File: src/rtl/mem_port_arbiter_pkg.sv
// Shared types for the unified memory port arbiter: bus field typedefs,
// owner/state enums and the streak saturation helper.
package mem_port_arbiter_pkg;

  localparam int ADDR_W_DEF = 32;
  localparam int DATA_W_DEF = 32;
  localparam int STREAK_W   = 4;

  typedef logic [ADDR_W_DEF-1:0]   addr_t;
  typedef logic [DATA_W_DEF-1:0]   word_t;
  typedef logic [DATA_W_DEF/8-1:0] strb_t;
  typedef logic [STREAK_W-1:0]     streak_t;

  typedef enum logic [1:0] {OWN_NONE, OWN_IF, OWN_MEM} mem_owner_e;
  typedef enum logic [1:0] {ST_IDLE, ST_REQ, ST_RSP} arb_state_e;

  function automatic streak_t streak_sat_inc(input streak_t s, input streak_t max);
    return (s >= max) ? max : s + streak_t'(1);
  endfunction

endpackage

File: src/rtl/mem_port_prio.sv
// Owner selection between fetch and load/store, with a streak counter that
// forces a fetch grant after too many consecutive data grants.
module mem_port_prio
  import mem_port_arbiter_pkg::*;
#(
  parameter int MAX_DATA_STREAK = 4
) (
  input  logic       clk,
  input  logic       rst_n,
  input  logic       sel,
  input  logic       if_pend,
  input  logic       d_pend,
  output mem_owner_e owner
);

  localparam streak_t STREAK_MAX = streak_t'(MAX_DATA_STREAK);

  streak_t streak_reg;
  streak_t streak_next;

  always_comb begin
    owner = OWN_NONE;
    if (d_pend && !(if_pend && (streak_reg == STREAK_MAX))) begin
      owner = OWN_MEM;
    end else if (if_pend) begin
      owner = OWN_IF;
    end
  end

  // Only data grants taken while fetch is waiting count toward the streak.
  always_comb begin
    streak_next = streak_reg;
    if (!if_pend) begin
      streak_next = '0;
    end else if (sel && (owner == OWN_IF)) begin
      streak_next = '0;
    end else if (sel && (owner == OWN_MEM)) begin
      streak_next = streak_sat_inc(streak_reg, STREAK_MAX);
    end
  end

  always_ff @(posedge clk or negedge rst_n) begin
    if (!rst_n) begin
      streak_reg <= '0;
    end else begin
      streak_reg <= streak_next;
    end
  end

endmodule

File: src/rtl/mem_port_arbiter.sv
// Time-multiplexes one memory port between instruction fetch and load/store,
// one transaction at a time, and reports per-requester stalls.
module mem_port_arbiter
  import mem_port_arbiter_pkg::*;
#(
  parameter int ADDR_W          = 32,
  parameter int DATA_W          = 32,
  parameter int MAX_DATA_STREAK = 4
) (
  input  logic                clk,
  input  logic                rst_n,
  input  logic                if_req,
  input  logic [ADDR_W-1:0]   if_addr,
  input  logic                if_flush,
  output logic [DATA_W-1:0]   if_rdata,
  output logic                if_valid,
  input  logic                d_req,
  input  logic                d_we,
  input  logic [ADDR_W-1:0]   d_addr,
  input  logic [DATA_W-1:0]   d_wdata,
  input  logic [DATA_W/8-1:0] d_wstrb,
  output logic [DATA_W-1:0]   d_rdata,
  output logic                d_valid,
  output logic                mem_req,
  output logic                mem_we,
  output logic [ADDR_W-1:0]   mem_addr,
  output logic [DATA_W-1:0]   mem_wdata,
  output logic [DATA_W/8-1:0] mem_wstrb,
  input  logic                mem_gnt,
  input  logic                mem_rvalid,
  input  logic [DATA_W-1:0]   mem_rdata,
  output logic                stall_if,
  output logic                stall_mem
);

  localparam int STRB_W = DATA_W / 8;

  arb_state_e          state_reg;
  arb_state_e          state_next;
  mem_owner_e          owner_reg;
  mem_owner_e          pick;
  logic                kill_reg;
  logic                we_reg;
  logic [ADDR_W-1:0]   addr_reg;
  logic [DATA_W-1:0]   wdata_reg;
  logic [STRB_W-1:0]   wstrb_reg;
  logic                sel;
  logic                rsp_fire;
  logic                flush_hit;

  assign sel       = (state_reg == ST_IDLE) && (if_req || d_req);
  assign rsp_fire  = (state_reg == ST_RSP) && mem_rvalid;
  assign flush_hit = if_flush && (owner_reg == OWN_IF) &&
                     ((state_reg == ST_REQ) || (state_reg == ST_RSP));

  mem_port_prio #(
    .MAX_DATA_STREAK(MAX_DATA_STREAK)
  ) u_prio (
    .clk    (clk),
    .rst_n  (rst_n),
    .sel    (sel),
    .if_pend(if_req),
    .d_pend (d_req),
    .owner  (pick)
  );

  always_ff @(posedge clk or negedge rst_n) begin
    if (!rst_n) begin
      state_reg <= ST_IDLE;
    end else begin
      state_reg <= state_next;
    end
  end

  always_comb begin
    state_next = state_reg;
    case (state_reg)
      ST_IDLE: if (if_req || d_req) state_next = ST_REQ;
      ST_REQ:  if (mem_gnt)         state_next = ST_RSP;
      ST_RSP:  if (mem_rvalid)      state_next = ST_IDLE;
      default:                      state_next = ST_IDLE;
    endcase
  end

  // A killed fetch drains on the bus but its data never reaches IF.
  always_comb begin
    mem_req   = (state_reg == ST_REQ);
    if_valid  = rsp_fire && (owner_reg == OWN_IF) && !kill_reg && !if_flush;
    d_valid   = rsp_fire && (owner_reg == OWN_MEM);
    if_rdata  = if_valid ? mem_rdata : '0;
    d_rdata   = d_valid ? mem_rdata : '0;
    stall_if  = if_req && !if_valid;
    stall_mem = d_req && !d_valid;
  end

  assign mem_we    = we_reg;
  assign mem_addr  = addr_reg;
  assign mem_wdata = wdata_reg;
  assign mem_wstrb = wstrb_reg;

  always_ff @(posedge clk or negedge rst_n) begin
    if (!rst_n) begin
      owner_reg <= OWN_NONE;
      we_reg    <= 1'b0;
      addr_reg  <= '0;
      kill_reg  <= 1'b0;
    end else begin
      if (sel) begin
        owner_reg <= pick;
        we_reg    <= (pick == OWN_MEM) && d_we;
        addr_reg  <= (pick == OWN_MEM) ? d_addr : if_addr;
      end else if (rsp_fire) begin
        owner_reg <= OWN_NONE;
      end
      if (rsp_fire) begin
        kill_reg <= 1'b0;
      end else if (flush_hit) begin
        kill_reg <= 1'b1;
      end
    end
  end

  for (genvar gi = 0; gi < STRB_W; gi++) begin : g_lane
    always_ff @(posedge clk or negedge rst_n) begin
      if (!rst_n) begin
        wdata_reg[8*gi +: 8] <= '0;
        wstrb_reg[gi]        <= 1'b0;
      end else if (sel) begin
        wdata_reg[8*gi +: 8] <= (pick == OWN_MEM) ? d_wdata[8*gi +: 8] : 8'h00;
        wstrb_reg[gi]        <= (pick == OWN_MEM) && d_wstrb[gi];
      end
    end
  end

  a_gnt_state: assert property (@(posedge clk) disable iff (!rst_n)
    mem_gnt |-> (state_reg == ST_REQ));
  a_rvalid_state: assert property (@(posedge clk) disable iff (!rst_n)
    mem_rvalid |-> (state_reg == ST_RSP));
  a_valid_excl: assert property (@(posedge clk) disable iff (!rst_n)
    !(if_valid && d_valid));

endmodule

File: config.mk
export PLATFORM = asap7
export DESIGN_NAME = mem_port_arbiter
export DESIGN_NICKNAME = d
export VERILOG_FILES = /design/src/rtl/mem_port_arbiter_pkg.sv /design/src/rtl/mem_port_prio.sv /design/src/rtl/mem_port_arbiter.sv
export SDC_FILE = /design/constraint.sdc
export NUM_CORES = 1
export LEC_CHECK = 0
export BUFFER_PORTS_ARGS = -buffer_cell BUFx4_ASAP7_75t_R
export CAP_MARGIN = 30
export CORE_MARGIN = 1
export CORE_UTILIZATION = 50
export CORNER = BC
export CTS_CLUSTER_SIZE = 40
export DETAILED_ROUTE_END_ITERATION = 7
export GPL_TIMING_DRIVEN = 0
export PLACE_DENSITY = 0.88
export SETUP_SLACK_MARGIN = 50.0
export SYNTH_ARGS = -nofsm -noshare
export SYNTH_HDL_FRONTEND = slang
export SYNTH_SLANG_ARGS = --single-unit
File: constraint.sdc
# times in ps, capacitances in fF
create_clock -name clk -period 360 [get_ports clk]
set_input_delay 18 -clock clk [delete_from_list [all_inputs] [get_ports clk]]
set_output_delay 18 -clock clk [all_outputs]
set_load 3 [all_outputs]
==> results of run 1 <==
[power by group through the flow]
stage / combinational [W] / sequential (W) / clock, W
after CTS: 0.00102 / 0.000551 / 0.000234
after detailed placement: 0.00101 / 0.000560 / 0
after global routing: 0.00106 / 0.000559 / 0.000245
after global placement: 0.000999 / 0.000558 / 0
after floorplan: 0.000643 / 0.000553 / 0
final: 0.00103 / 0.000553 / 0.000235
[synth_stat cells]
cell type	instances
AOI22x1	1
DFFASRHQNx1	77
BUFx2	26
OA21x2	3
INVx2	2
NOR2x1	2
AO21x1	42
BUFx3	4
NAND2x1	1
AND3x1	41
AND5x1	1
AO21x2	1
TIEHIx1	1
AO32x1	1
AO31x2	1
AND2x2	69
OA211x2	32
AND4x1	1
AND5x2	1
OA31x2	1
NAND2x2	1
AOI221x1	1
OR3x1	67
AO33x2	1
INVx1	79
BUFx6f	4
[routing by layer]
layer,GRT usage,wire length (um),up-vias
M4,0.0660,331,140
M3,0.289,937,621
M5,0.0570,135,2
M1,-,-,2247
M7,0,3,-
M2,0.273,555,3059
M6,0,1,2
[worst paths after layout]
| check | from | slack (ps) | end | cells past startpoint |
|---|---|---|---|---|
| worst max register to register | state_reg[0] | 161 | mem_wdata[2] | 6 |
| worst min register to register | kill_reg | 41 | kill_reg | 1 |
| max in group asynchronous | rst_n | 311 | mem_addr[20] | 2 |
| worst max-delay path | state_reg[1] | 93 | if_rdata[6] | 6 |
| worst min-delay path | if_req | 3 | u_prio.streak_reg[1] | 3 |
| min in group asynchronous | rst_n | 6 | mem_wdata[4] | 2 |
[area by class of cell]
cell class,count,area (um2),share of cell area
tie,77,3.37,0.0337
tap,80,2.33,0.0234
timing repair buffer,319,31.3,0.314
sequential,77,29.2,0.292
clock buffer,12,1.56,0.0156
inverter,81,3.57,0.0358
buffer,34,2.83,0.0283
clock inverter,4,0.335,0.00336
multi-input combinational,268,25.3,0.253
[worst reg2reg max path, stage by stage (launching register included)]
cell	delay [ps]
DFFASRHQNx1	62
NAND2x2	21
AO21x2	20
BUFx6f	19
BUFx6f	17
BUFx2	26
AO21x1	22
[cell families (layout without fill, tap and decap cells)]
family | Yosys count | count (layout)
compound gates | 84 | 84
other cells | 1 | 77
simple gates | 184 | 184
flops | 77 | 77
buf+inv | 115 | 450
[per-stage QoR]
stage / utilization / area, um2 / instances / power [W] / worst slack, ps
global placement: 0.801 / 94.8 / 894 / 0.00156 / 149
finish: 0.843 / 99.8 / 952 / 0.00182 / 92.7
CTS: 0.842 / 99.7 / 951 / 0.00181 / 93.6
global route: 0.843 / 99.8 / 952 / 0.00187 / 85.0
floorplan: - / 64.2 / 537 / 0.00120 / 171
detailed placement: 0.801 / 94.8 / 894 / 0.00157 / 146
[repair_timing]
item,CTS,global route
setup buffers,0,0
endpoints found under the hold margin,53,1
hold buffers,41,1
==> summary.md, run 1 <==
| Metric | Value |
|---|---|
| GP Congestion | `0.575` |
| Mapped Area | `60.9 um2` |
| Area delta synth->final | `63.8%` |
| PostCTS Resize Cnt | `0` |
| Initial Util | `0.515` |
| PwrDens | `18200 nW/um2` |
| Die area | `170 um2` |
| Num CTS Buffers | `9` |
| Worst-Skew Late Latency | `47 ps` |
| DRC errors left | `0` |
| Crit. End Element | `output pin` |
| CP max-delay cell | `DFFASRHQNx1` |
| Sequential fraction of design power | `0.304` |
| Routed Antenna Nets | `0` |
| Main combinational cell family by area after synthesis | `simple AND/OR/NAND/NOR gates` |
| Arrival time worst endpoint | `249 ps` |
| Worst Skew | `2.48 ps` |
| RSZ-0062 raised after global routing | `no` |
| Clock input transition at the sequential cells of the worst setup and hold paths | `18 ps` |
| Largest net degree at the start of global routing | `78` |
| CP Max Fanout | `10` |
| Row count | `40` |
| Crit-path max cell delay | `62 ps` |
| Fillers | `551` |
| Post-layout min period | `267 ps` |
| Final setup viols | `0` |
| Max cap viols | `0` |
| Critical Path Start Type | `flip-flop` |
| Fmax | `3740 MHz` |
| Unique masters post-synth | `26` |
| Worst hold path type | `in -> reg` |
| Count of buffers from port buffering | `277` |
| Most common cell after layout, fill and taps aside | `BUFx4` |
| Vias in the first global route | `6097` |
| I/O pins | `278` |
| Cell family with most CP delay | `simple AND/OR/NAND/NOR gates` |
| Max Slew Vio Count | `0` |
| Setup TNS | `0 ps` |
| Synth top area cells | `DFFASRHQNx1, AND2x2, OR3x1, OA211x2, AO21x1` |
| Yosys warns | `1` |
| CTS tree | `built` |
| Drt pass-1 iters | `4` |
| WHS | `2.88 ps` |
| Via-per-instance ratio | `6.38` |
| Switching Share | `0.371` |
| Critical path class | `reg -> out` |
| Share of layout cells above drive strength 1 | `0.552` |
| Final hold violation count | `0` |
| Slew Limit Headroom | `0.523` |
| Total number of H-tree levels | `3` |
| Worst Path Buf+Inv | `3` |
| Worst endpoint required time | `342 ps` |
| Gr ovfl total | `0` |
| P_int | `0.00115 W` |
| Diode count | `0` |
| Share of the synthesized area in the top cell type | `0.479` |
| Gate power share | `0.567` |
| Clock power frac | `0.129` |
| Total Routing Usage GR | `0.139` |
| Leakage | `58.5 nW` |
| CTS Sinks | `77` |
| Die X | `13.0 um` |
| Area leader, netlist | `DFFASRHQNx1` |
| DP HPWL | `1530 um` |
| Xor/xnor share of the synthesized area | `0` |
| Routed len/inst | `2.06 um` |
| Core footprint | `118 um2` |
| Sw Pwr | `0.000675 W` |
| Vias | `6071` |
| Avg Cell Area, Syn | `0.132 um2` |
| CTS max path bufs | `2` |
| Total Wirelength | `1970 um` |
| VDD IR max | `0.00876 V` |
| Adder-Cell Fraction of Synth Area | `0` |
| Final net count | `1007` |
| Seq cells post-synth | `77` |
| Tightest Pin Transition | `153 ps` |
| Chip height | `13.0 um` |
| Outcome | `complete, no violations` |
| Clock root buffer master | `BUFx4` |
| Global-route wire length before repair | `3000 um` |
| Sequential share of the synthesized area | `0.479` |
| Period utilisation layout | `0.742` |
| Post-Syn Instances | `461` |
| CP Cell Sequence | `INVx2 -> AND3x1 -> AND5x2 -> BUFx2 -> AND2x2 -> BUFx4` |
| Iter 0 DRT Violations | `123` |
| Most frequent cells in the layout | `BUFx4, INVx1, DFFASRHQNx1, TIEHIx1, AND2x2` |
| Simple-Gate Fraction of Synth Area | `0.269` |
| Complex-gate fraction of the synthesized area | `0.146` |
(Power assumes the default switching activity.)
==> run 2, diff against run 1 <==
CORE_UTILIZATION = 46   (was 50)
PLACE_DENSITY = 0.82   (was 0.88)
clock period = 280 ps   (was 360 ps; I/O delays follow)
==> summary.md, run 2 (synthesis results as in run 1) <==
| Metric | Value |
|---|---|
| RSZ-0062 raised after global routing | `yes` |
| Vias | `5987` |
| Die X | `13.5 um` |
| WHS | `-11.5 ps` |
| Worst-Skew Late Latency | `47 ps` |
| Post-layout min period | `227 ps` |
| Drt pass-1 iters | `4` |
| Critical path class | `reg -> out` |
| Worst hold path type | `in -> async` |
| Final net count | `1016` |
| CTS max path bufs | `2` |
| Routed Antenna Nets | `0` |
| DP HPWL | `1490 um` |
| Share of layout cells above drive strength 1 | `0.558` |
| GP Congestion | `0.584` |
| Worst endpoint required time | `266 ps` |
| Crit. End Element | `output pin` |
| VDD IR max | `0.00801 V` |
| Via-per-instance ratio | `6.21` |
| Chip height | `13.5 um` |
| Diode count | `0` |
| Most common cell after layout, fill and taps aside | `BUFx4` |
| Fmax | `4410 MHz` |
| Critical Path Start Type | `flip-flop` |
| Setup TNS | `0 ps` |
| Routed len/inst | `1.99 um` |
| CTS tree | `built` |
| Slew Limit Headroom | `0.373` |
| Initial Util | `0.469` |
| Most frequent cells in the layout | `BUFx4, INVx1, DFFASRHQNx1, TIEHIx1` |
| CTS Sinks | `77` |
| CP Cell Sequence | `INVx2 -> AND3x4 -> AND5x2 -> BUFx6f -> AND2x2 -> BUFx4` |
| Total Routing Usage GR | `0.126` |
| Outcome | `complete, but fails checks` |
| Global-route wire length before repair | `2920 um` |
| Total Wirelength | `1920 um` |
| Total number of H-tree levels | `3` |
| Largest net degree at the start of global routing | `78` |
| Crit-path max cell delay | `47 ps` |
| Gr ovfl total | `0` |
| Max cap viols | `0` |
| Leakage | `59.5 nW` |
| Iter 0 DRT Violations | `131` |
| I/O pins | `278` |
| Failing checks | `negative hold slack` |
| Clock input transition at the sequential cells of the worst setup and hold paths | `20 ps` |
| Clock root buffer master | `BUFx4` |
| Fillers | `651` |
| Vias in the first global route | `5862` |
| Max Slew Vio Count | `0` |
| Row count | `42` |
| Die area | `182 um2` |
| Arrival time worst endpoint | `213 ps` |
| Final setup viols | `0` |
| DRC errors left | `0` |
| Final hold violation count | `11` |
| Area delta synth->final | `65.6%` |
| Tightest Pin Transition | `201 ps` |
| Count of buffers from port buffering | `277` |
| CP max-delay cell | `DFFASRHQNx1` |
| Core footprint | `130 um2` |
| Worst Skew | `2.99 ps` |
| CP Max Fanout | `10` |
| Period utilisation layout | `0.810` |
| PwrDens | `22800 nW/um2` |
| Num CTS Buffers | `9` |
-- run 2: worst paths after layout --
kind                              start            end  slack, ps  cells past startpoint
max                        state_reg[1]   if_rdata[26]         53                      6
min in group clk             d_wstrb[2]   mem_wstrb[2]          2                      4
min                               rst_n   mem_wstrb[0]        -11                      2
min reg2reg                    kill_reg       kill_reg         42                      1
max reg2reg                state_reg[0]  mem_wdata[11]         86                      7
max in group asynchronous         rst_n  mem_wdata[29]        226                      2
-- run 2: final cells by class --
cell class	instances	area, um2	share of cell area
multi-input combinational	268	25.5	0.253
tie	77	3.37	0.0334
sequential	77	29.2	0.289
timing repair buffer	328	32.1	0.318
clock buffer	10	1.09	0.0108
inverter	81	3.57	0.0354
clock inverter	5	0.423	0.00419
tap	84	2.45	0.0243
buffer	34	3.18	0.0315
-- run 2: per-layer routing --
| layer | wire, um | up-vias | global-route usage |
|---|---|---|---|
| M2 | 617 | 3037 | 0.262 |
| M6 | 0 | 0 | 0 |
| M1 | - | 2264 | - |
| M4 | 280 | 134 | 0.0532 |
| M7 | 0 | - | 0 |
| M5 | 128 | 0 | 0.0529 |
| M3 | 892 | 552 | 0.251 |
-- run 2: critical path, delay by kind of cell (launching register included) --
family        cells  cell delay, ps
simple gates      3              68
flops             1              47
buf+inv           3              48
-- run 2: per-stage QoR --
stage / util / power (W) / instances / worst slack [ps] / instance area [um2]
4_1_cts: 0.774 / 0.00230 / 959 / 51.9 / 100
2_1_floorplan: - / 0.00154 / 537 / 94.8 / 64.2
3_5_place_dp: 0.731 / 0.00202 / 898 / 70.2 / 95.0
6_report: 0.777 / 0.00230 / 964 / 53.3 / 101
3_3_place_gp: 0.731 / 0.00201 / 898 / 71.3 / 95.0
5_1_grt: 0.777 / 0.00237 / 964 / 46.7 / 101
-- run 2: power breakdown --
| group | switching [W] | internal, W | leakage (nW) |
|---|---|---|---|
| clock network | 0.000153 | 0.000104 | 1.15 |
| registers | 0.0000624 | 0.000638 | 8.83 |
| logic | 0.000645 | 0.000699 | 49.5 |
| total | 0.000860 | 0.00144 | 59.5 |
-- run 2: timing repair --
action / 4_1_cts / 5_1_grt
hold endpoints to repair: 96 / 4
setup buffers: 3 / 1
pin swaps: 1 / 0
resized for setup: 16 / 2
hold buffers: 43 / 4
setup endpoints to repair: 68 / 55
